This design was run with modified .lib files in place of the original ASAP7 PDK's. Gate delays, capacitances and power were changed (see the excerpt below), so these are not the results of the original ASAP7. The PDK's .lef, .gds and wire RC files are unchanged.

## src/rtl/fwd_hazard_unit.sv

```systemverilog
// Operand forwarding selects, load-use stall and multi-cycle EX hold
// for the five-stage pipeline, driven from two shadow destination slots.
module fwd_hazard_unit #(
    parameter int MUL_LATENCY = 4
) (
    input  logic       clk,
    input  logic       rst_n,
    input  logic [4:0] id_rs_field,
    input  logic [4:0] id_rt_field,
    input  logic       id_use_rs,
    input  logic       id_use_rt,
    input  logic       ex_valid,
    input  logic [4:0] ex_rs_field,
    input  logic [4:0] ex_rt_field,
    input  logic [4:0] ex_regdst,
    input  logic       ex_regwrite,
    input  logic       ex_memread,
    input  logic       ex_multicycle,
    input  logic       flush,
    output logic [1:0] forward_a,
    output logic [1:0] forward_b,
    output logic       stall,
    output logic       ex_hold,
    output logic       id_ex_bubble
);

    typedef enum logic {
        IDLE,
        BUSY
    } state_t;

    localparam bit MC_EN = (MUL_LATENCY > 1);
    localparam logic [3:0] CNT_INIT =
        MC_EN ? 4'(MUL_LATENCY - 2) : 4'd0;

    state_t     state;
    state_t     state_nx;
    logic [3:0] cnt;
    logic [3:0] cnt_nx;

    logic       mem_valid;
    logic       mem_regwrite;
    logic       mem_memread;
    logic [4:0] mem_dst;
    logic       wb_valid;
    logic       wb_regwrite;
    logic [4:0] wb_dst;

    logic       mem_hit_a;
    logic       mem_hit_b;
    logic       wb_hit_a;
    logic       wb_hit_b;
    logic       lu_src;
    logic       lu;
    logic       mc_req;
    logic       hold;
    logic       lu_stall;

    function automatic logic hit(
        input logic       v,
        input logic       w,
        input logic [4:0] d,
        input logic [4:0] src
    );
        return v & w & (d != 5'd0) & (d == src);
    endfunction

    assign mem_hit_a = hit(mem_valid, mem_regwrite, mem_dst, ex_rs_field);
    assign mem_hit_b = hit(mem_valid, mem_regwrite, mem_dst, ex_rt_field);
    assign wb_hit_a  = hit(wb_valid, wb_regwrite, wb_dst, ex_rs_field);
    assign wb_hit_b  = hit(wb_valid, wb_regwrite, wb_dst, ex_rt_field);

    // Newest producer (MEM) wins when both slots hold the same register.
    always_comb begin
        forward_a = 2'b00;
        priority case (1'b1)
            mem_hit_a: forward_a = 2'b01;
            wb_hit_a:  forward_a = 2'b10;
            default:   forward_a = 2'b00;
        endcase
    end

    always_comb begin
        forward_b = 2'b00;
        priority case (1'b1)
            mem_hit_b: forward_b = 2'b01;
            wb_hit_b:  forward_b = 2'b10;
            default:   forward_b = 2'b00;
        endcase
    end

    assign lu_src = (id_use_rs & (id_rs_field == ex_regdst))
                  | (id_use_rt & (id_rt_field == ex_regdst));

    assign lu = (state == IDLE) & ex_valid & ex_memread
              & ex_regwrite & (ex_regdst != 5'd0) & lu_src;

    assign mc_req = MC_EN & ex_valid & ex_multicycle;

    always_comb begin
        state_nx = state;
        cnt_nx   = cnt;
        hold     = 1'b0;
        lu_stall = 1'b0;
        if (flush) begin
            state_nx = IDLE;
            cnt_nx   = 4'd0;
        end else begin
            unique case (state)
                IDLE: begin
                    if (mc_req) begin
                        hold     = 1'b1;
                        state_nx = BUSY;
                        cnt_nx   = CNT_INIT;
                    end else if (lu) begin
                        lu_stall = 1'b1;
                    end
                end
                BUSY: begin
                    if (cnt != 4'd0) begin
                        hold   = 1'b1;
                        cnt_nx = cnt - 4'd1;
                    end else begin
                        state_nx = IDLE;
                    end
                end
            endcase
        end
    end

    // Outputs are forced low while reset is held, whatever EX presents.
    assign stall        = rst_n & (hold | lu_stall);
    assign ex_hold      = rst_n & hold;
    assign id_ex_bubble = rst_n & lu_stall;

    always_ff @(posedge clk or negedge rst_n) begin
        if (!rst_n) begin
            state <= IDLE;
            cnt   <= 4'd0;
        end else begin
            state <= state_nx;
            cnt   <= cnt_nx;
        end
    end

    always_ff @(posedge clk or negedge rst_n) begin
        if (!rst_n) begin
            mem_valid    <= 1'b0;
            mem_regwrite <= 1'b0;
            mem_memread  <= 1'b0;
            mem_dst      <= 5'd0;
            wb_valid     <= 1'b0;
            wb_regwrite  <= 1'b0;
            wb_dst       <= 5'd0;
        end else begin
            mem_valid    <= ex_valid & ~flush & ~hold;
            mem_regwrite <= ex_regwrite;
            mem_memread  <= ex_memread;
            mem_dst      <= ex_regdst;
            wb_valid     <= mem_valid;
            wb_regwrite  <= mem_regwrite;
            wb_dst       <= mem_dst;
        end
    end

    // A load still in MEM has no data yet; the load-use stall keeps
    // its consumer out of EX for that cycle.
    a_no_mem_load_fwd: assert property (
        @(posedge clk) disable iff (!rst_n)
        !(mem_memread & (mem_hit_a | mem_hit_b))
    );

endmodule

```

## config.mk

```make
export PLATFORM = asap7
export DESIGN_NAME = fwd_hazard_unit
export DESIGN_NICKNAME = d
export VERILOG_FILES = /design/src/rtl/fwd_hazard_unit.sv
export SDC_FILE = /design/constraint.sdc
export NUM_CORES = 1
export LEC_CHECK = 0
export BUFFER_PORTS_ARGS = -buffer_cell BUFx2_ASAP7_75t_R
export CAP_MARGIN = 25
export CORE_UTILIZATION = 47
export CORNER = WC
export CTS_CLUSTER_DIAMETER = 15
export DETAILED_ROUTE_END_ITERATION = 16
export PLACE_DENSITY = 0.77
export SLEW_MARGIN = 20
export SYNTH_ARGS = -nofsm -noshare
export SYNTH_HDL_FRONTEND = slang
export SYNTH_SLANG_ARGS = --single-unit
export WC_NLDM_LIB_FILES = /design/modified/asap7sc7p5t_AO_RVT_SS_nldm_211120.lib /design/modified/asap7sc7p5t_INVBUF_RVT_SS_nldm_220122.lib /design/modified/asap7sc7p5t_OA_RVT_SS_nldm_211120.lib /design/modified/asap7sc7p5t_SIMPLE_RVT_SS_nldm_211120.lib /design/modified/asap7sc7p5t_SEQ_RVT_SS_nldm_220123.lib
```

## constraint.sdc

```tcl
# times in ps, capacitances in fF
create_clock -name clk -period 330 [get_ports clk]
set_input_delay 66 -clock clk [delete_from_list [all_inputs] [get_ports clk]]
set_output_delay 66 -clock clk [all_outputs]
set_load 10 [all_outputs]
```

## asap7_excerpts/config.mk

```make
# Some lines of asap7/config.mk
# A value set with ?= is a default, which the design's own settings replace.
export DONT_USE_CELLS          = *x1p*_ASAP7* *xp*_ASAP7*
export DONT_USE_CELLS          += SDF* ICG*
export IO_PLACER_H             ?= M4
export IO_PLACER_V             ?= M5
export MIN_ROUTING_LAYER       ?= M2
export MIN_CLK_ROUTING_LAYER   ?= M4
export MAX_ROUTING_LAYER       ?= M7
```

## asap7_excerpts/tech.lef

```lef
# Some lines of asap7/lef/asap7_tech_1x_201209.lef
LAYER M1
  TYPE ROUTING ;
  DIRECTION VERTICAL ;
  PITCH 0.036 ;
  WIDTH 0.018 ;
END M1
LAYER M2
  TYPE ROUTING ;
  DIRECTION HORIZONTAL ;
  WIDTH 0.018 ;
  PITCH 0.045 0.036 ;
END M2
LAYER M3
  TYPE ROUTING ;
  DIRECTION VERTICAL ;
  PITCH 0.036 ;
  WIDTH 0.018 ;
END M3
LAYER M4
  TYPE ROUTING ;
  DIRECTION HORIZONTAL ;
  PITCH 0.048 ;
  WIDTH 0.024 ;
END M4
LAYER M5
  TYPE ROUTING ;
  DIRECTION VERTICAL ;
  PITCH 0.048 ;
  WIDTH 0.024 ;
END M5
LAYER M6
  TYPE ROUTING ;
  DIRECTION HORIZONTAL ;
  PITCH 0.064 ;
  WIDTH 0.032 ;
END M6
LAYER M7
  TYPE ROUTING ;
  DIRECTION VERTICAL ;
  PITCH 0.064 ;
  WIDTH 0.032 ;
  TYPE ROUTING ;
  DIRECTION VERTICAL ;
END M7
# Some lines of asap7/lef/asap7sc7p5t_28_R_1x_220121a.lef
SITE asap7sc7p5t
  CLASS CORE ;
  SIZE 0.054 BY 0.270 ;
END asap7sc7p5t
```

## asap7_excerpts/setRC.tcl

```tcl
# Some lines of asap7/setRC.tcl
# Resistance in kohm and capacitance in fF, per um of wire. Final timing uses extracted values instead.
set_layer_rc -layer M2 -resistance 4.62311E-02 -capacitance 1.84542E-01
set_layer_rc -layer M3 -resistance 3.63251E-02 -capacitance 1.53955E-01
set_layer_rc -layer M4 -resistance 2.03083E-02 -capacitance 1.89434E-01
set_layer_rc -layer M5 -resistance 1.93005E-02 -capacitance 1.71593E-01
set_layer_rc -layer M6 -resistance 1.18619E-02 -capacitance 1.76146E-01
set_layer_rc -layer M7 -resistance 1.25311E-02 -capacitance 1.47030E-01
set_wire_rc -signal -resistance 3.23151E-02 -capacitance 1.73323E-01
set_wire_rc -clock -resistance 5.13971E-02 -capacitance 1.44549E-01
```

## asap7_excerpts/modified/cells.lib

```liberty
/* modified .lib (not the original values) */
/* Excerpt of the modified library that the flow read. It holds, for a selection of cell families,
   the type with the most total area after synthesis (run 1). Some cells of the worst setup path
   after synthesis (run 1) are included. Some of that path's arcs have their delay table, with only
   the index points near the path's slews and loads. Where several tables fit an arc's edges, the
   slowest sets its delay; tables that set no delay on this path are left out. Further tables are
   examples, with their first few index points only. All files have the units and conditions of the
   first. Everything else is left out. */
/* /design/modified/asap7sc7p5t_AO_RVT_SS_nldm_211120.lib (modified) */
library (asap7sc7p5t_AO_RVT_SS_nldm_211120) {
  delay_model : table_lookup;
  capacitive_load_unit (1,ff);
  leakage_power_unit : "1pW";
  time_unit : "1ps";
  voltage_unit : "1V";
  input_threshold_pct_fall : 50;
  input_threshold_pct_rise : 50;
  nom_voltage : 0.63;
  output_threshold_pct_fall : 50;
  output_threshold_pct_rise : 50;
  slew_lower_threshold_pct_fall : 10;
  slew_lower_threshold_pct_rise : 10;
  slew_upper_threshold_pct_fall : 90;
  slew_upper_threshold_pct_rise : 90;
  lu_table_template (delay_template_7x7_x1) {
    variable_1 : input_net_transition;
    variable_2 : total_output_net_capacitance;
  }
  cell (AO32x1_ASAP7_75t_R) {
    area : 0.11664;
    leakage_power () {
      value : 785.303;
    }
    pin (Y) {
      direction : output;
      function : "(A1 * A2 * A3) + (B1 * B2)";
      timing () {
        related_pin : "B1";
        timing_sense : positive_unate;
        timing_type : combinational;
        when : "(A1 * A2 * !A3 * B2)";
        cell_fall (delay_template_7x7_x1) {
          index_1 ("10, 20");
          index_2 ("2.88, 5.76, 11.52, 23.04");
          values ( \
            "74.235, 93.8407, 130.583, 202.796", \
            "77.7164, 97.295, 134.05, 206.277" \
          );
        }
      }
    }
    pin (A1) {
      direction : input;
      capacitance : 0.494997;
      rise_capacitance : 0.491952;
      fall_capacitance : 0.494997;
    }
    pin (A2) {
      direction : input;
      capacitance : 0.405825;
      rise_capacitance : 0.405825;
      fall_capacitance : 0.402982;
    }
    pin (A3) {
      direction : input;
      capacitance : 0.457023;
      rise_capacitance : 0.457023;
      fall_capacitance : 0.452974;
    }
    pin (B1) {
      direction : input;
      capacitance : 0.440316;
      rise_capacitance : 0.440316;
      fall_capacitance : 0.440066;
    }
    pin (B2) {
      direction : input;
      capacitance : 0.39548;
      rise_capacitance : 0.39548;
      fall_capacitance : 0.391038;
    }
  }
}
/* /design/modified/asap7sc7p5t_INVBUF_RVT_SS_nldm_220122.lib (modified) */
library (asap7sc7p5t_INVBUF_RVT_SS_nldm_211120) {
  lu_table_template (delay_template_7x7_x1) {
    variable_1 : input_net_transition;
    variable_2 : total_output_net_capacitance;
  }
  power_lut_template (power_template_7x7_x1) {
    variable_1 : input_transition_time;
    variable_2 : total_output_net_capacitance;
  }
  cell (BUFx2_ASAP7_75t_R) {
    area : 0.0729;
    leakage_power () {
      value : 1338.99;
    }
    pin (Y) {
      direction : output;
      function : "A";
    }
    pin (A) {
      direction : input;
      capacitance : 0.45585;
      rise_capacitance : 0.45585;
      fall_capacitance : 0.455738;
    }
  }
  cell (BUFx6f_ASAP7_75t_R) {
    area : 0.1458;
    pin (Y) {
      direction : output;
      function : "A";
      timing () {
        related_pin : "A";
        timing_sense : positive_unate;
        timing_type : combinational;
        cell_rise (delay_template_7x7_x1) {
          index_1 ("20, 40");
          index_2 ("2.88, 5.76, 11.52");
          values ( \
            "33.1347, 37.9051, 46.3678", \
            "41.5027, 46.2427, 54.8274" \
          );
        }
      }
    }
    pin (A) {
      direction : input;
      capacitance : 1.00732;
      rise_capacitance : 1.00732;
      fall_capacitance : 1.00622;
    }
  }
  cell (INVx1_ASAP7_75t_R) {
    area : 0.04374;
    leakage_power () {
      value : 304.078;
    }
    pin (Y) {
      direction : output;
      function : "!A";
      timing () {
        related_pin : "A";
        timing_sense : negative_unate;
        timing_type : combinational;
        cell_rise (delay_template_7x7_x1) {
          index_1 ("5, 10, 20");
          index_2 ("0.72, 1.44, 2.88");
          values ( \
            "6.85586, 10.0901, 16.4763", \
            "8.0768, 11.3333, 17.7269", \
            "10.4949, 13.8199, 20.2278" \
          );
        }
      }
      internal_power () {
        related_pin : "A";
        rise_power (power_template_7x7_x1) {
          index_1 ("5, 10");
          index_2 ("0.72, 1.44, 2.88");
          values ( \
            "0.062321, 0.063283, 0.063967", \
            "0.0605394, 0.0619107, 0.0627169" \
          );
        }
      }
    }
    pin (A) {
      direction : input;
      capacitance : 0.584554;
      rise_capacitance : 0.584554;
      fall_capacitance : 0.583893;
    }
  }
}
/* /design/modified/asap7sc7p5t_OA_RVT_SS_nldm_211120.lib (modified) */
library (asap7sc7p5t_OA_RVT_SS_nldm_211120) {
  lu_table_template (delay_template_7x7_x1) {
    variable_1 : input_net_transition;
    variable_2 : total_output_net_capacitance;
  }
  cell (OAI21x1_ASAP7_75t_R) {
    area : 0.11664;
    pin (Y) {
      direction : output;
      function : "(!A1 * !A2) + (!B)";
      timing () {
        related_pin : "A2";
        timing_sense : negative_unate;
        timing_type : combinational;
        cell_fall (delay_template_7x7_x1) {
          index_1 ("20, 40, 80");
          index_2 ("1.44, 2.88");
          values ( \
            "20.805, 27.9666", \
            "25.9112, 33.9575", \
            "33.7898, 43.4973" \
          );
        }
      }
    }
    pin (A1) {
      direction : input;
      capacitance : 0.874004;
      rise_capacitance : 0.874004;
      fall_capacitance : 0.865708;
    }
    pin (A2) {
      direction : input;
      capacitance : 0.743212;
      rise_capacitance : 0.743212;
      fall_capacitance : 0.741624;
    }
    pin (B) {
      direction : input;
      capacitance : 0.992426;
      rise_capacitance : 0.991644;
      fall_capacitance : 0.992426;
    }
  }
  cell (OAI22x1_ASAP7_75t_R) {
    area : 0.1458;
    leakage_power () {
      value : 1011.83;
    }
    pin (Y) {
      direction : output;
      function : "(!A1 * !A2) + (!B1 * !B2)";
    }
    pin (A1) {
      direction : input;
      capacitance : 0.838417;
      rise_capacitance : 0.831723;
      fall_capacitance : 0.838417;
    }
    pin (A2) {
      direction : input;
      capacitance : 0.956071;
      rise_capacitance : 0.956071;
      fall_capacitance : 0.954363;
    }
    pin (B1) {
      direction : input;
      capacitance : 0.765148;
      rise_capacitance : 0.765148;
      fall_capacitance : 0.763016;
    }
    pin (B2) {
      direction : input;
      capacitance : 0.882699;
      rise_capacitance : 0.882699;
      fall_capacitance : 0.873316;
    }
  }
}
/* /design/modified/asap7sc7p5t_SIMPLE_RVT_SS_nldm_211120.lib (modified) */
library (asap7sc7p5t_SIMPLE_RVT_SS_nldm_211120) {
  lu_table_template (delay_template_7x7_x1) {
    variable_1 : input_net_transition;
    variable_2 : total_output_net_capacitance;
  }
  power_lut_template (power_template_7x7_x1) {
    variable_1 : input_transition_time;
    variable_2 : total_output_net_capacitance;
  }
  cell (AND4x1_ASAP7_75t_R) {
    area : 0.10206;
    leakage_power () {
      value : 802.372;
    }
    pin (Y) {
      direction : output;
      function : "(A * B * C * D)";
    }
    pin (A) {
      direction : input;
      capacitance : 0.525408;
      rise_capacitance : 0.524783;
      fall_capacitance : 0.525408;
    }
    pin (B) {
      direction : input;
      capacitance : 0.485394;
      rise_capacitance : 0.485394;
      fall_capacitance : 0.477025;
    }
    pin (C) {
      direction : input;
      capacitance : 0.481944;
      rise_capacitance : 0.481944;
      fall_capacitance : 0.47212;
    }
    pin (D) {
      direction : input;
      capacitance : 0.500157;
      rise_capacitance : 0.500157;
      fall_capacitance : 0.489062;
    }
  }
  cell (AND4x2_ASAP7_75t_R) {
    area : 0.11664;
    pin (Y) {
      direction : output;
      function : "(A * B * C * D)";
      timing () {
        related_pin : "D";
        timing_sense : positive_unate;
        timing_type : combinational;
        cell_rise (delay_template_7x7_x1) {
          index_1 ("10, 20, 40, 80");
          index_2 ("1.44, 2.88, 5.76");
          values ( \
            "64.065, 72.949, 87.4142", \
            "66.3802, 75.253, 89.7533", \
            "70.4616, 79.3528, 93.8078", \
            "77.5474, 86.572, 101.039" \
          );
        }
      }
    }
    pin (A) {
      direction : input;
      capacitance : 0.524322;
      rise_capacitance : 0.523934;
      fall_capacitance : 0.524322;
    }
    pin (B) {
      direction : input;
      capacitance : 0.484638;
      rise_capacitance : 0.484638;
      fall_capacitance : 0.475579;
    }
    pin (C) {
      direction : input;
      capacitance : 0.48119;
      rise_capacitance : 0.48119;
      fall_capacitance : 0.471269;
    }
    pin (D) {
      direction : input;
      capacitance : 0.49798;
      rise_capacitance : 0.49798;
      fall_capacitance : 0.486931;
    }
  }
  cell (NAND2x1_ASAP7_75t_R) {
    area : 0.08748;
    leakage_power () {
      value : 632.338;
    }
    pin (Y) {
      direction : output;
      function : "(!A) + (!B)";
      timing () {
        related_pin : "A";
        timing_sense : negative_unate;
        timing_type : combinational;
        cell_rise (delay_template_7x7_x1) {
          index_1 ("5, 10, 20");
          index_2 ("0.72, 1.44");
          values ( \
            "18.1154, 23.8596", \
            "20.1053, 25.8988", \
            "24.3866, 30.145" \
          );
        }
      }
    }
    pin (A) {
      direction : input;
      capacitance : 0.906401;
      rise_capacitance : 0.906401;
      fall_capacitance : 0.874572;
    }
    pin (B) {
      direction : input;
      capacitance : 0.905955;
      rise_capacitance : 0.905865;
      fall_capacitance : 0.905955;
    }
  }
  cell (NOR2x1_ASAP7_75t_R) {
    area : 0.08748;
    leakage_power () {
      value : 1149.65;
    }
    pin (Y) {
      direction : output;
      function : "(!A * !B)";
      timing () {
        related_pin : "A";
        timing_sense : negative_unate;
        timing_type : combinational;
        cell_rise (delay_template_7x7_x1) {
          index_1 ("5, 10, 20");
          index_2 ("0.72, 1.44");
          values ( \
            "11.2952, 15.0618", \
            "12.6172, 16.4117", \
            "14.9058, 18.7287" \
          );
        }
      }
    }
    pin (A) {
      direction : input;
      capacitance : 0.836782;
      rise_capacitance : 0.812652;
      fall_capacitance : 0.836782;
    }
    pin (B) {
      direction : input;
      capacitance : 0.850532;
      rise_capacitance : 0.850532;
      fall_capacitance : 0.848999;
    }
  }
  cell (OR5x1_ASAP7_75t_R) {
    area : 0.11664;
    leakage_power () {
      value : 619.801;
    }
    pin (Y) {
      direction : output;
      function : "(A) + (B) + (C) + (D) + (E)";
      timing () {
        related_pin : "A";
        timing_sense : positive_unate;
        timing_type : combinational;
        cell_rise (delay_template_7x7_x1) {
          index_1 ("5, 10");
          index_2 ("0.72, 1.44, 2.88");
          values ( \
            "27.7802, 33.738, 44.8676", \
            "29.8831, 35.8463, 46.99" \
          );
        }
      }
    }
    pin (A) {
      direction : input;
      capacitance : 0.381616;
      rise_capacitance : 0.381616;
      fall_capacitance : 0.379971;
    }
    pin (B) {
      direction : input;
      capacitance : 0.343444;
      rise_capacitance : 0.338517;
      fall_capacitance : 0.343444;
    }
    pin (C) {
      direction : input;
      capacitance : 0.342223;
      rise_capacitance : 0.33581;
      fall_capacitance : 0.342223;
    }
    pin (D) {
      direction : input;
      capacitance : 0.343234;
      rise_capacitance : 0.33568;
      fall_capacitance : 0.343234;
    }
    pin (E) {
      direction : input;
      capacitance : 0.372619;
      rise_capacitance : 0.364284;
      fall_capacitance : 0.372619;
    }
  }
  cell (TIEHIx1_ASAP7_75t_R) {
    area : 0.04374;
    leakage_power () {
      value : 0.609401;
    }
    pin (H) {
      direction : output;
      function : "1";
    }
  }
  cell (XNOR2x2_ASAP7_75t_R) {
    area : 0.16038;
    leakage_power () {
      value : 1607.18;
    }
    pin (Y) {
      direction : output;
      function : "(A * B) + (!A * !B)";
      timing () {
        related_pin : "A";
        timing_sense : positive_unate;
        timing_type : combinational;
        when : "B";
        cell_rise (delay_template_7x7_x1) {
          index_1 ("5, 10");
          index_2 ("1.44, 2.88");
          values ( \
            "39.6379, 46.953", \
            "41.2829, 48.6006" \
          );
        }
      }
      internal_power () {
        related_pin : "B";
        when : "!A";
        rise_power (power_template_7x7_x1) {
          index_1 ("5, 10, 20");
          index_2 ("1.44, 2.88");
          values ( \
            "0.277066, 0.281019", \
            "0.27453, 0.2784", \
            "0.272029, 0.275922" \
          );
        }
      }
    }
    pin (A) {
      direction : input;
      capacitance : 0.739797;
      rise_capacitance : 0.739129;
      fall_capacitance : 0.739797;
    }
    pin (B) {
      direction : input;
      capacitance : 0.704209;
      rise_capacitance : 0.704209;
      fall_capacitance : 0.634391;
    }
  }
}
/* /design/modified/asap7sc7p5t_SEQ_RVT_SS_nldm_220123.lib (modified) */
library (asap7sc7p5t_SEQ_RVT_SS_nldm_220123) {
  lu_table_template (delay_template_7x7) {
    variable_1 : input_net_transition;
    variable_2 : total_output_net_capacitance;
  }
  power_lut_template (passive_power_template_7x1) {
    variable_1 : input_transition_time;
  }
  cell (DFFASRHQNx1_ASAP7_75t_R) {
    area : 0.37908;
    leakage_power () {
      value : 3083.38;
    }
    pin (QN) {
      direction : output;
      function : "IQN";
      timing () {
        related_pin : "CLK";
        timing_sense : non_unate;
        timing_type : rising_edge;
        cell_rise (delay_template_7x7) {
          index_1 ("5, 10, 20");
          index_2 ("0.72, 1.44, 2.88");
          values ( \
            "63.3453, 70.1752, 81.5005", \
            "64.8926, 71.7348, 83.0568", \
            "68.016, 74.8647, 86.1882" \
          );
        }
      }
    }
    pin (CLK) {
      direction : input;
      capacitance : 0.399263;
      rise_capacitance : 0.399263;
      fall_capacitance : 0.398724;
      internal_power () {
        when : "(!D * !RESETN * !SETN * !QN)";
        rise_power (passive_power_template_7x1) {
          index_1 ("5, 10, 20");
          values ( \
            "0.222881, 0.221231, 0.218616" \
          );
        }
      }
    }
    pin (D) {
      direction : input;
      capacitance : 0.485586;
      rise_capacitance : 0.485586;
      fall_capacitance : 0.479958;
    }
    pin (RESETN) {
      direction : input;
      capacitance : 0.647703;
      rise_capacitance : 0.647703;
      fall_capacitance : 0.644981;
    }
    pin (SETN) {
      direction : input;
      capacitance : 0.944297;
      rise_capacitance : 0.944297;
      fall_capacitance : 0.943828;
    }
    ff (IQN,IQNN) {
      clear : "!SETN";
      clocked_on : "CLK";
      next_state : "!D";
      preset : "!RESETN";
    }
  }
}
```

# results with the modified .lib
### Word level (Yosys, flattened, before mapping)

Cells that the tools add are included.

* bits in registers: 19
* input port bits: 34
* output and inout bits: 7
* logic and storage cells: 64

* $add $sub $neg: 1
* equal/unequal tests: 8
* muxes and demuxes: 16
* bitwise operators: 26
* reductions and logical operators: 5

Operators with widths (count)
* $eq 5x5->1: 6
* $and 1x1->1: 21
* $reduce_bool 5->1: 3
* $mux 4: 3
* $mux 2: 4
* $pmux 4 s2: 1
* $mux 1: 7
* $reduce_bool 4->1: 1
* $sub 4x1->4 const B: 1
* $ne 3x2->1 const B: 1
* $ne 3x3->1 const B: 1
* $not 1->1: 3
* $or 1x1->1: 2
* $pmux 1 s2: 1
* $reduce_and 2->1: 1

### Logic depth before layout (Yosys ltp)

Gate-level depths: netlist (run 1).

* word-level depth: 12
* mapped depth: 5
* depth with buffers taken out: 4

### Least setup slack after synthesis (run 1)

Ideal clock, no wire load.

* kind: reg-to-output
* from: register cnt[0]
* to: output port stall
* arrival: 375.7 ps
* required time: 264.0 ps
* path slack: -111.7 ps
* stages on the path, launching flop included: 6
* buffers on the path: 1
* cells stage by stage: DFFASRHQNx1 -> BUFx6f -> AND4x2 -> OAI21x1 -> AND2x4 -> AO32x1

* cells in the longest elaborated chain, start to end: 6

Ends and longest elaborated chain
* start, declared: RTL line 38 `logic [3:0] cnt;`
* start signal, assigned: RTL line 142 `cnt <= cnt_nx;`
* $reduce_bool 4->1: RTL line 120 `if (cnt != 4'd0) begin`
* $mux 1: RTL line 120
* $pmux 1 s2: RTL line 109 `unique case (state)`
* $mux 1: RTL line 105 `if (flush) begin`
* net hold: RTL line 56 `logic hold;`
* $or 1x1->1: RTL line 132 `assign stall = rst_n & (hold | lu_stall);`
* $and 1x1->1: RTL line 132
* end, declared: RTL line 22 `output logic stall,`

The timed path passes the listed nets, and every way through them passes these cells.

### Worst setup path after layout (run 1)

* from: register wb_dst[4]
* to: output port forward_b[1]

* cells in the longest elaborated chain, start to end: 5
* elaborated cells on any way between the ends: 6
* those cells by class: eq/ne: 1; mux: 2; bitwise: 2; reduce/logical: 1

Ends and longest elaborated chain
* start, declared: RTL line 47 `logic [4:0] wb_dst;`
* start signal, assigned: RTL line 162 `wb_dst <= mem_dst;`
* $reduce_bool 5->1: RTL line 65 `return v & w & (d != 5'd0) & (d == src);`
* $and 1x1->1: RTL line 65
* $and 1x1->1 *: RTL line 65
* $mux 2 * (2 in a row): RTL line 85 `priority case (1'b1)`
* end, declared: RTL line 21 `output logic [1:0] forward_b,`

Every way passes the cells marked *; elsewhere a longest branch is shown, timed or not.

### Cells and area after synthesis (run 1), for the excerpt's cell types

Cells by type
* DFFASRHQNx1: count 19, area of all instances 7.203 um^2
* XNOR2x2: count 15, area of all instances 2.406 um^2
* INVx1: count 12, area of all instances 0.525 um^2
* AND4x1: count 5, area of all instances 0.510 um^2
* AO32x1: count 3, area of all instances 0.350 um^2
* NAND2x1: count 4, area of all instances 0.350 um^2
* NOR2x1: count 3, area of all instances 0.262 um^2
* OR5x1: count 2, area of all instances 0.233 um^2
* BUFx2: count 2, area of all instances 0.146 um^2
* BUFx6f: count 1, area of all instances 0.146 um^2
* OAI22x1: count 1, area of all instances 0.146 um^2
* AND4x2: count 1, area of all instances 0.117 um^2
* OAI21x1: count 1, area of all instances 0.117 um^2
* TIEHIx1: count 1, area of all instances 0.044 um^2
* types not in the excerpt (13): count 39, area of all instances 5.045 um^2
* total: count 109, area of all instances 17.598 um^2

### Worst setup path after synthesis (run 1), arc by arc

Ideal clock, no wire load.

* kind: reg-to-output
* clock arrival at the launching flip-flop: 0.0 ps

Arcs
* DFFASRHQNx1: pins CLK to QN, edge in and out rise to rise, input slew 0.0 ps, fanout 1, load capacitance 1.01 fF, arc delay 64.5 ps
* BUFx6f: pins A to Y, edge in and out rise to rise, input slew 29.1 ps, fanout 7, load capacitance 4.99 fF, arc delay 40.4 ps
* AND4x2: pins D to Y, edge in and out rise to rise, input slew 23.5 ps, fanout 3, load capacitance 2.04 fF, arc delay 70.8 ps
* OAI21x1: pins A2 to Y, edge in and out rise to fall, input slew 37.3 ps, fanout 4, load capacitance 2.62 fF, arc delay 31.7 ps
* AND2x4: pins B to Y, edge in and out fall to fall, input slew 43.5 ps, fanout 3, load capacitance 1.46 fF, arc delay 45.8 ps
* AO32x1: pins B1 to Y, edge in and out fall to fall, input slew 14.5 ps, fanout 1, load capacitance 10.00 fF, arc delay 122.5 ps

* arrival: 375.7 ps
* required time: 264.0 ps
* path slack: -111.7 ps

# results with the modified .lib
==> summary.txt, run 1 <==
Yosys
  • Synth top area share: 40.93%
  • Cell variety after synth: 27
  • Mapped cell area: 17.60 sq um
  • Synth area leader: DFFASRHQNx1
  • Top cells by count, synth: DFFASRHQNx1 (19), XNOR2x2 (15), XOR2x2 (15), INVx1 (12), AND4x1 (5)
  • Register area share after synthesis: 40.93%
  • Count leader, synth: DFFASRHQNx1
  • Ys async rst share: 100.0%
  • Yosys warns: 1
  • Synth top area cells: DFFASRHQNx1 (41%), XNOR2x2 (14%), XOR2x2 (14%), INVx1 (3.0%), AND4x1 (2.9%)
  • Mapped Avg Cell Area: 0.1614 sq um
  • Top FF cell, synth: DFFASRHQNx1
  • Synth Instances: 109
  • Post-synthesis sequential element count: 19

Critical path
  • R2r setup slk: -21 ps
  • Reg2reg path depth: 6
  • CP endpoint kind: primary output
  • CP startpoint kind: register
  • Critical Path Fanout Max: 3
  • Critical register-to-register path endpoint: cnt[0]
  • Reg2reg start: cnt[2]
  • Critical Path AT: 437 ps
  • Worst Path Required: 264 ps
  • Crit Path Category: reg -> out

STA
  • Fin. max-slew vios: 0
  • Slew HR: 71.12%
  • Fin. Hold Viols: 0
  • Worst slew pin tran: 92.43 ps
  • RSZ-0062 raised after global routing: true
  • Tmin final: 503.3 ps
  • Setup slack after layout: -173.3 ps
  • Tcrit/Tclk final: 152.5%
  • Worst Clk Skew: 0.4018 ps
  • Setup-failing EPs final: 11
  • Fmax: 1987 MHz

Cells and area
  • Area growth syn-to-layout: 48.05%
  • Fill count: 172
  • Reg area: 7.203 sq um
  • Antenna cells: 0
  • Area of the multi-input gates: 10.05 sq um
  • Layout Nets: 226
  • Final std cells w/o fill: 235
  • Design area: 26.05 sq um
  • Share of cells above drive strength 1: 57.59%

Global route
  • Vias in the first global route: 1298
  • Remaining Overflow, GRT: 0
  • First-pass GRT wire length: 585 microns
  • Largest net degree at the start of global routing: 19
  • Overall routing resource usage: 6.897%

Route
  • Final wirelength: 349 microns
  • WL per Instance: 1.485 microns
  • DRC: 0
  • Via density: 5.396
  • WL M4: 36 microns
  • DRT iter0 DRCs: 17
  • Pre-Repair DR Iteration Count: 2
  • Wire length on M2: 120 microns
  • Wire length on M3: 180 microns
  • DRT antenna net count: 0
  • Via count: 1268

Placement
  • DP Cell Count: 227
  • DP Area: 24.32 sq um
  • IO Port Bufs: 40
  • DP HPWL: 291.3 microns
  • RD Place Congestion: 0.5193

Power
  • Max IR drop VDD: 1.561 mV
  • Switching fraction of total power: 30.80%
  • Pwr dens: 3775 mW/mm^2
  • Total internal power: 67.88 uW
  • Leakage: 0.1974 uW
  • Seq pwr share: 46.2%
  • P_sw: 30.29 uW
  • Clock power frac: 21.7%
  • Combinational power share: 32.0%

Status
  • Outcome: complete, but fails checks
  • Failing checks: setup timing

Flow run
  • Max cap viols: 0

Floorplanning
  • Die Wd: 8.119 microns
  • Die Span Y: 8.119 microns
  • # IOs: 41
  • Starting density of the core: 48.99%
  • Num rows: 22
  • Die footprint: 65.92 sq um
  • Core area: 35.93 sq um

Clock network
  • CTS Hold Bufs: 0
  • CTS Buf Count: 3
  • Clock tree buffer depth: 2
  • Depth of the CTS H-tree: 1
  • Sink Count: 19
  • Worst skew pair latency: 85 ps
  • Clk slew on worst S/H paths: 59 ps
  • CTS tree: built
  • CTS root buffer: BUFx2

Hold path
  • Hold WC Path Type: in -> async
critical path: stages (launching register included):
cell,delay (ps)
DFFASRHQNx1,97
XOR2x2,74
AND5x2,73
NAND2x1,22
AOI21x1,34
BUFx6f,53
worst max-delay path by stage:
| stage | start | to | slack (ps) | cells after the start |
|---|---|---|---|---|
| after floorplan | cnt[0] | stall | -98 | 5 |
| after global placement | ex_regdst[0] | stall | -151 | 6 |
| after detailed placement | ex_regdst[0] | stall | -155 | 6 |
| after CTS | wb_dst[4] | forward_b[1] | -171 | 5 |
| after global routing | wb_dst[4] | forward_b[1] | -189 | 5 |
| final | wb_dst[4] | forward_b[1] | -173 | 5 |
cells in the final DEF (no fill, tap or decap), types with 3 or more instances in the layout:
cell type / netlist / routed
AND2x2: 3 / 3
INVx1: 12 / 12
DFFASRHQNx1: 19 / 19
AND4x1: 5 / 5
BUFx2: 2 / 37
NAND2x1: 4 / 4
AO21x1: 3 / 3
XNOR2x2: 15 / 15
XOR2x2: 15 / 15
TIEHIx1: 1 / 19
BUFx6f: 1 / 7
BUFx3: 1 / 22
power by group through the flow:
stage | Clock [uW] | Sequential (uW) | Combinational [uW]
final | 21.4 | 45.5 | 31.5
after global routing | 22.8 | 45.7 | 33.1
after CTS | 21.4 | 45.5 | 30.8
after detailed placement | 0 | 46.7 | 29.5
after global placement | 0 | 46.7 | 28.7
after floorplan | 0 | 46.5 | 18.1
sequential cells by signal, indices dropped and copies added, names as in the netlist:
register      flops
wb_valid          1
cnt               4
mem_dst           5
mem_regwrite      1
wb_dst            5
state             1
mem_valid         1
wb_regwrite       1
metal layers:
metal	part of all wire, %	GRT usage, %	vias to the layer above
M6	0	0	0
M1	-	-	513
M5	3.4	2.556	0
M2	34	14.16	676
M3	52	13.81	64
M7	0	0	-
M4	10	3.246	15
cell families after synthesis:
kind of cell,count (synthesis),share of synthesized area [%]
xor+xnor,30,27.34
simple gates,30,17.40
flops,19,40.93
buf+inv,16,5.137
compound gates,13,8.948
other cells,1,0.2486
stage by stage:
stage	hold slack, ps	setup slack (ps)	utilization, %	setup TNS [ps]	power, uW
after floorplan	42.27	-98.04	-	-398.5	64.62
after global placement	57.01	-150.8	67.69	-733.9	75.37
after detailed placement	58.28	-154.9	67.69	-768.0	76.22
after CTS	11.18	-171.4	71.79	-1170	97.66
after global routing	7.776	-188.8	72.52	-1324	101.6
final	10.87	-173.3	72.52	-1192	98.37
layout make-up:
cell class / instances / area share, %
clock buffer: 4 / 1.119
inverter: 12 / 2.015
multi-input combinational: 73 / 38.56
sequential: 19 / 27.64
tap: 44 / 4.924
tie: 19 / 3.190
timing repair buffer: 64 / 22.55
repair_timing:
item | CTS | global route
endpoints found under the setup margin | 10 | 11
resized for setup | 27 | 1
cloned | 0 | 0
setup buffers | 3 | 1
pin swaps | 12 | 13
No activity file was read; power rests on OpenSTA's default activity.
==> inputs of run 2 (changes only) <==
--- a/config.mk
+++ b/config.mk
@@ -5,13 +5,15 @@
 export SDC_FILE = /design/constraint.sdc
 export NUM_CORES = 1
 export LEC_CHECK = 0
+export ABC_AREA = 1
 export BUFFER_PORTS_ARGS = -buffer_cell BUFx2_ASAP7_75t_R
 export CAP_MARGIN = 25
-export CORE_UTILIZATION = 47
+export CORE_UTILIZATION = 51
 export CORNER = WC
+export CTS_BUF_LIST = BUFx2_ASAP7_75t_R
 export CTS_CLUSTER_DIAMETER = 15
 export DETAILED_ROUTE_END_ITERATION = 16
-export PLACE_DENSITY = 0.77
+export PLACE_DENSITY = 0.8
 export SLEW_MARGIN = 20
 export SYNTH_ARGS = -nofsm -noshare
 export SYNTH_HDL_FRONTEND = slang
# results with the modified .lib
==> run 2 against run 1 <==
  * The flow still finishes with violations (setup timing)
  * First-iteration DRC count grew 88%
  * Clock skew grew 6.6 ps
  * Sequential share of layout area fell by 4.8 points
  * Non-clock buffer count rose by 1
  * Highest routed layer unchanged
==> summary.txt, run 2 <==
Cells and area
  • Design area: 31.51 sq um (+21%)
  • Fill count: 246 (+43%)
  • Biggest regs: mem_dst: 5 flops, wb_dst: 5 flops, cnt: 4 flops
  • Commonest non-fill, non-tap cell in the layout: NOR2x1
  • Util after Layout: 72.61% (+0.090 points)
  • Commonest non-fill, non-tap cells in the layout: NOR2x1 (57), INVx1 (48), BUFx2 (40)
  • Antenna cells: 0 (unchanged)
  • Layout Nets: 311 (+38%)
  • Share of cells above drive strength 1: 36.96% (-21 points)
  • Area growth syn-to-layout: 36.17%

Placement
  • DP HPWL: 318.6 microns (+9.4%)
  • IO Port Bufs: 40 (unchanged)
  • Place WS: -60.09 ps (+94.77 ps)
  • RD Place Congestion: 0.5153 (-0.77%)
  • DP Area: 29.67 sq um (+22%)

Route
  • DRC: 0 (unchanged)
  • Wire length on M3: 189 microns (+5.0%)
  • Via density: 4.877 (-9.6%)
  • Via count: 1580 (+25%)
  • DRT iter0 DRCs: 32 (+15)
  • WL per Instance: 1.142 microns (-23%)
  • WL M4: 31 microns (-14%)
  • Wire length on M2: 128 microns (+6.7%)
  • DRT antenna net count: 0 (unchanged)
  • Pre-Repair DR Iteration Count: 2 (unchanged)
  • Final wirelength: 370 microns (+6.0%)

Yosys
  • Synth top area cells: DFFASRHQNx1 (31%), NOR2x1 (23%), XNOR2x2 (14%), INVx1 (9.1%), NOR3x1 (7.6%)
  • Mapped cell area: 23.14 sq um (+31%)
  • Post-synthesis sequential element count: 19 (unchanged)
  • Top FF cell, synth: DFFASRHQNx1
  • Mapped Avg Cell Area: 0.1205 sq um (-25%)
  • Register area share after synthesis: 31.13% (-9.8 points)
  • Count leader, synth: NOR2x1
  • Synth top area share: 31.13% (-9.8 points)
  • Top cells by count, synth: NOR2x1 (61), INVx1 (48), XNOR2x2 (20), DFFASRHQNx1 (19), NOR3x1 (11)
  • Cell variety after synth: 19 (-30%)
  • Yosys warns: 1 (unchanged)
  • Ys async rst share: 100.0% (unchanged)
  • Synth area leader: DFFASRHQNx1
  • Synth Instances: 192 (+76%)

Floorplanning
  • Core area: 43.39 sq um (+21%)
  • Die Span Y: 8.735 microns (+7.6%)
  • Num rows: 24 (+9.1%)
  • Die footprint: 76.30 sq um (+16%)
  • Starting density of the core: 53.33% (+4.3 points)
  • # IOs: 41 (unchanged)
  • Die Wd: 8.735 microns (+7.6%)

STA
  • Fmax: 2233 MHz (+12%)
  • Tmin final: 447.8 ps (-55.45 ps)
  • Fin. Hold Viols: 0 (unchanged)
  • Tcrit/Tclk final: 135.7% (-17 points)
  • Worst Clk Skew: 7.043 ps (+6.641 ps)
  • Worst slew pin tran: 101.3 ps (+8.856 ps)
  • Slew HR: 68.35% (-2.8 points)
  • Setup slack after layout: -117.8 ps (+55.45 ps)
  • Fin. max-slew vios: 0 (unchanged)
  • RSZ-0062 raised after global routing: true
  • Setup-failing EPs final: 10 (-1)

Status
  • Failing checks: setup timing
  • Outcome: complete, but fails checks

Clock network
  • Worst skew pair latency: 83 ps (-2 ps)
  • Sink Count: 19 (unchanged)
  • Clock tree buffer depth: 2 (unchanged)
  • CTS Buf Count: 3 (unchanged)
  • Clk slew on worst S/H paths: 58 ps (about the same)
  • CTS tree: built
  • CTS root buffer: BUFx2
  • Depth of the CTS H-tree: 1 (unchanged)

Critical path
  • Launch point of the critical path: mem_dst[3]
  • Critical Path AT: 382 ps (-55 ps)
  • Worst Path Required: 264 ps (about the same)
  • Critical Path Fanout Max: 4 (+1)
  • CP startpoint kind: register
  • Reg2reg path depth: 9 (+3)
  • R2r setup slk: -13 ps (+8 ps)
  • Reg2reg start: state
  • Crit path capture: forward_a[1]
  • Critical register-to-register path endpoint: cnt[3]
  • Crit Path Category: reg -> out
  • CP endpoint kind: primary output

Power
  • Pwr dens: 4376 mW/mm^2 (+16%)
  • Leakage: 0.2424 uW (+23%)
  • Max IR drop VDD: 1.005 mV (-36%)

Flow run
  • Max cap viols: 0 (unchanged)

Global route
  • Largest net degree at the start of global routing: 20 (+1)
  • First-pass GRT wire length: 647 microns (+11%)
  • Overall routing resource usage: 6.557% (-0.34 points)
  • Remaining Overflow, GRT: 0 (unchanged)
  • Vias in the first global route: 1628 (+25%)

Hold path
  • Hold WC Path Type: in -> reg
-- run 2: cell types whose count changed in the layout (fill, tap and decap cells not counted), sizes merged, moves of 5 or more --
cell   change
INV       +40
XOR2      -14
AND4       -6
XNOR2      +5
NOR2      +60
OAI21      +5
NOR3      +12
-- run 2: layout make-up --
cell class	count	area, sq um	share of cell area [%]
flip-flops and latches	19	7.203	22.86
tie cells	19	0.8311	2.638
repair buffers	65	5.919	18.79
inverters	52	2.362	7.497
multi-input cells	117	13.50	42.85
clock buffers	4	0.2916	0.9255
well taps	48	1.400	4.442
-- run 2: what timing repair did --
item / CTS / global route
pin swaps: 6 / 6
hold buffers: 3 / 0
setup endpoints to repair: 7 / 7
setup buffers: 2 / 2
gates resized for setup: 25 / 1
endpoints found under the hold margin: 3 / 0
-- run 2: stage by stage --
stage	power [uW]	std cells	hold WS (ps)	setup TNS, ps
2_1_floorplan	91.24	210	42.27	-57.87
3_3_place_gp	111.0	313	59.04	-303.3
3_5_place_dp	112.0	313	60.55	-312.6
4_1_cts	135.5	322	17.08	-768.1
5_1_grt	144.3	324	13.26	-940.1
6_report	137.9	324	19.00	-772.1
-- run 2: layer usage --
| metal | track usage [%] | vias to the layer above | share of wire, % |
|---|---|---|---|
| M1 | - | 692 | - |
| M7 | 0 | - | 0 |
| M5 | 3.143 | 0 | 5.4 |
| M2 | 12.30 | 803 | 35 |
| M6 | 0 | 0 | 0 |
| M3 | 14.22 | 68 | 51 |
| M4 | 2.145 | 17 | 8.4 |
-- run 2: cell families after synthesis --
family          after synthesis  synth area share [%]
compound gates                8                 4.033
xor+xnor                     21                 14.62
buf+inv                      55                 11.34
flops                        19                 31.13
other cells                   1                0.1890
simple gates                 88                 38.69
-- run 2: how the worst min path moves through the flow --
| stage | to | slack (ps) | cells after the start | startpoint |
|---|---|---|---|---|
| 6_report | mem_regwrite | 19 | 2 | ex_regwrite |
| 4_1_cts | mem_regwrite | 17 | 2 | ex_regwrite |
| 3_3_place_gp | wb_valid | 59 | 1 | mem_valid |
| 5_1_grt | mem_regwrite | 13 | 2 | ex_regwrite |
| 3_5_place_dp | wb_valid | 61 | 1 | mem_valid |
| 2_1_floorplan | cnt[0] | 42 | 0 | rst_n |
-- run 2: critical path, stage by stage (launching register included) --
cell and delay (ps):
DFFASRHQNx1 101, XNOR2x2 80, NOR3x1 16, NAND2x1 18, NOR2x1 25, NOR2x2 19
BUFx12f 39
-- run 2: power breakdown --
part	switching [uW]	internal, uW
logic	35.4	29.6
registers	4.07	47.1
clock network	14.4	7.08
total	53.8	83.8
==> inputs of run 3 (changes only) <==
--- a/config.mk
+++ b/config.mk
@@ -13,6 +13,7 @@
 export CTS_BUF_LIST = BUFx2_ASAP7_75t_R
 export CTS_CLUSTER_DIAMETER = 15
 export DETAILED_ROUTE_END_ITERATION = 16
+export MAX_ROUTING_LAYER = M5
 export PLACE_DENSITY = 0.8
 export SLEW_MARGIN = 20
 export SYNTH_ARGS = -nofsm -noshare
# results with the modified .lib
==> run 3 against run 2 <==
  * The run still ends with setup timing unresolved
  * Clock power is essentially flat
  * Sequential share of layout area about the same
  * Global-route usage grew 1.9 points
  * Sequential power hardly changed
  * Critical path depth unchanged
  * Non-clock buffer count down 1
==> summary.txt, run 3 (synthesis results as in run 2) <==
Critical path
  • Crit-path cells: XNOR2x2 -> NOR3x1 -> NAND2x1 -> NOR2x1 -> NOR2x2 -> BUFx12f
  • CP startpoint kind: register
  • CP endpoint kind: primary output
  • Crit Path Category: reg -> out
  • Crit-path max cell delay: 101 ps (about the same)
  • CP max stage cell: DFFASRHQNx1
  • Critical Path Fanout Max: 4 (unchanged)
  • Critical Path AT: 382 ps (about the same)
  • Worst Path Required: 264 ps (about the same)

Cells and area
  • Design area: 31.54 sq um (about the same)
  • Antenna cells: 0 (unchanged)
  • Share of cells above drive strength 1: 36.73% (-0.23 points)
  • Area of the multi-input gates: 13.50 sq um (unchanged)
  • Biggest regs: mem_dst: 5 flops, wb_dst: 5 flops, cnt: 4 flops
  • Final std cells w/o fill: 323 (-0.31%)
  • Fill count: 247 (+0.41%)
  • Commonest non-fill, non-tap cells in the layout: NOR2x1 (57), INVx1 (48), BUFx2 (40)
  • Area growth syn-to-layout: 36.30% (about the same)
  • Reg area: 7.203 sq um (unchanged)
  • Commonest non-fill, non-tap cell in the layout: NOR2x1
  • Util after Layout: 72.68% (about the same)
  • Layout Nets: 310 (-0.32%)

Status
  • Failing checks: setup timing
  • Outcome: complete, but fails checks

Global route
  • Remaining Overflow, GRT: 0 (unchanged)
  • Overall routing resource usage: 8.423% (+1.9 points)
  • Vias in the first global route: 1620 (-0.49%)
  • First-pass GRT wire length: 642 microns (-0.77%)
  • Largest net degree at the start of global routing: 20 (unchanged)

Clock network
  • Clock tree buffer depth: 2 (unchanged)
  • Depth of the CTS H-tree: 1 (unchanged)
  • CTS Buf Count: 3 (unchanged)
  • CTS tree: built
  • Clk slew on worst S/H paths: 60 ps (about the same)
  • CTS root buffer: BUFx2
  • Sink Count: 19 (unchanged)
  • Worst skew pair latency: 84 ps (about the same)

STA
  • Worst Clk Skew: 0.6766 ps (-6.367 ps)
  • RSZ-0062 raised after global routing: true
  • Fmax: 2232 MHz (about the same)
  • Fin. Hold Viols: 0 (unchanged)
  • Tmin final: 447.9 ps (+0.1090 ps)
  • Fin. max-slew vios: 0 (unchanged)
  • Slew HR: 68.21% (-0.14 points)
  • Worst slew pin tran: 101.7 ps (+0.4600 ps)
  • Setup slack after layout: -117.9 ps (-0.1090 ps)
  • Tcrit/Tclk final: 135.7% (about the same)
  • Setup-failing EPs final: 8 (-2)

Power
  • Max IR drop VDD: 1.089 mV (+8.3%)
  • Leakage: 0.2456 uW (+1.3%)
  • Pwr dens: 4361 mW/mm^2 (-0.35%)

Route
  • DRT antenna net count: 0 (unchanged)
  • WL per Instance: 1.133 microns (-0.77%)
  • Wire length on M3: 191 microns (+1.1%)
  • WL M4: 22 microns (-29%)
  • Final wirelength: 366 microns (-1.1%)
  • Wire length on M2: 136 microns (+6.3%)
  • Via count: 1572 (-0.51%)
  • DRT iter0 DRCs: 26 (-19%)
  • Pre-Repair DR Iteration Count: 2 (unchanged)
  • Via density: 4.867 (-0.20%)
  • DRC: 0 (unchanged)

Floorplanning
  • Starting density of the core: 53.33% (unchanged)
  • Core area: 43.39 sq um (unchanged)
  • Die Wd: 8.735 microns (unchanged)
  • Die Span Y: 8.735 microns (unchanged)
  • # IOs: 41 (unchanged)
  • Die footprint: 76.30 sq um (unchanged)
  • Num rows: 24 (unchanged)

Placement
  • DP HPWL: 314 microns (-1.4%)
  • DP Cell Count: 313 (unchanged)
  • IO Port Bufs: 40 (unchanged)
  • RD Place Congestion: 0.5757 (+12%)
  • DP Area: 29.67 sq um (unchanged)
  • Place WS: -59.61 ps (+0.4780 ps)

Flow run
  • Max cap viols: 0 (unchanged)

Hold path
  • Hold WC Path Type: in -> reg
-- run 3: worst max-delay path: cells and delay by family (launching register included) --
family | cells | cell delay, ps
flops | 1 | 101
buf+inv | 1 | 39
xor+xnor | 1 | 80
simple gates | 4 | 78
-- run 3: final cells by class --
type                       instances  share of cell area (%)
sequential                        19                   22.84
tap                               48                   4.438
tie                               19                   2.635
timing repair buffer              64                   18.86
clock buffer                       4                  0.9246
multi-input combinational        117                   42.81
inverter                          52                   7.490
-- run 3: power breakdown --
| part | internal, uW | switching, uW |
|---|---|---|
| combinational | 29.5 | 35.4 |
| sequential | 47.1 | 4.02 |
| clock | 7.08 | 14.3 |
-- run 3: what timing repair did --
item | 4_1_cts | 5_1_grt
setup endpoints to repair | 7 | 11
setup buffers | 2 | 4
resized for setup | 27 | 0
endpoints found under the hold margin | 3 | 0
pin swaps | 10 | 9
hold buffers | 3 | 0
-- run 3: through the flow --
step / setup TNS, ps / hold WS (ps) / total power, uW
CTS: -781.6 / 16.98 / 137.7
global route: -861.4 / 14.19 / 143.5
global placement: -303.7 / 59.05 / 111.0
finish: -744.0 / 18.56 / 137.5
detailed placement: -313.4 / 60.55 / 111.9
floorplan: -57.87 / 42.27 / 91.24
-- run 3: routing by layer --
metal / GRT usage (%) / vias up / part of all wire, %
M1: - / 690 / -
M2: 12.78 / 808 / 37
M3: 14.39 / 56 / 52
M4: 1.555 / 18 / 6.0
M5: 2.525 / 0 / 4.1
M6: - / 0 / 0
M7: - / - / 0
-- run 3: path summary, 6_finish.rpt --
path,start,slack (ps),end,depth (start not counted)
worst max-delay path,mem_dst[3],-118,forward_a[1],6
min in group asynchronous,rst_n,23,state,2
worst max register to register,cnt[0],-8,cnt[2],10
max in group asynchronous,rst_n,269,wb_dst[2],2
worst min-delay path,ex_regwrite,19,mem_regwrite,2
worst min register to register,mem_valid,59,wb_valid,1
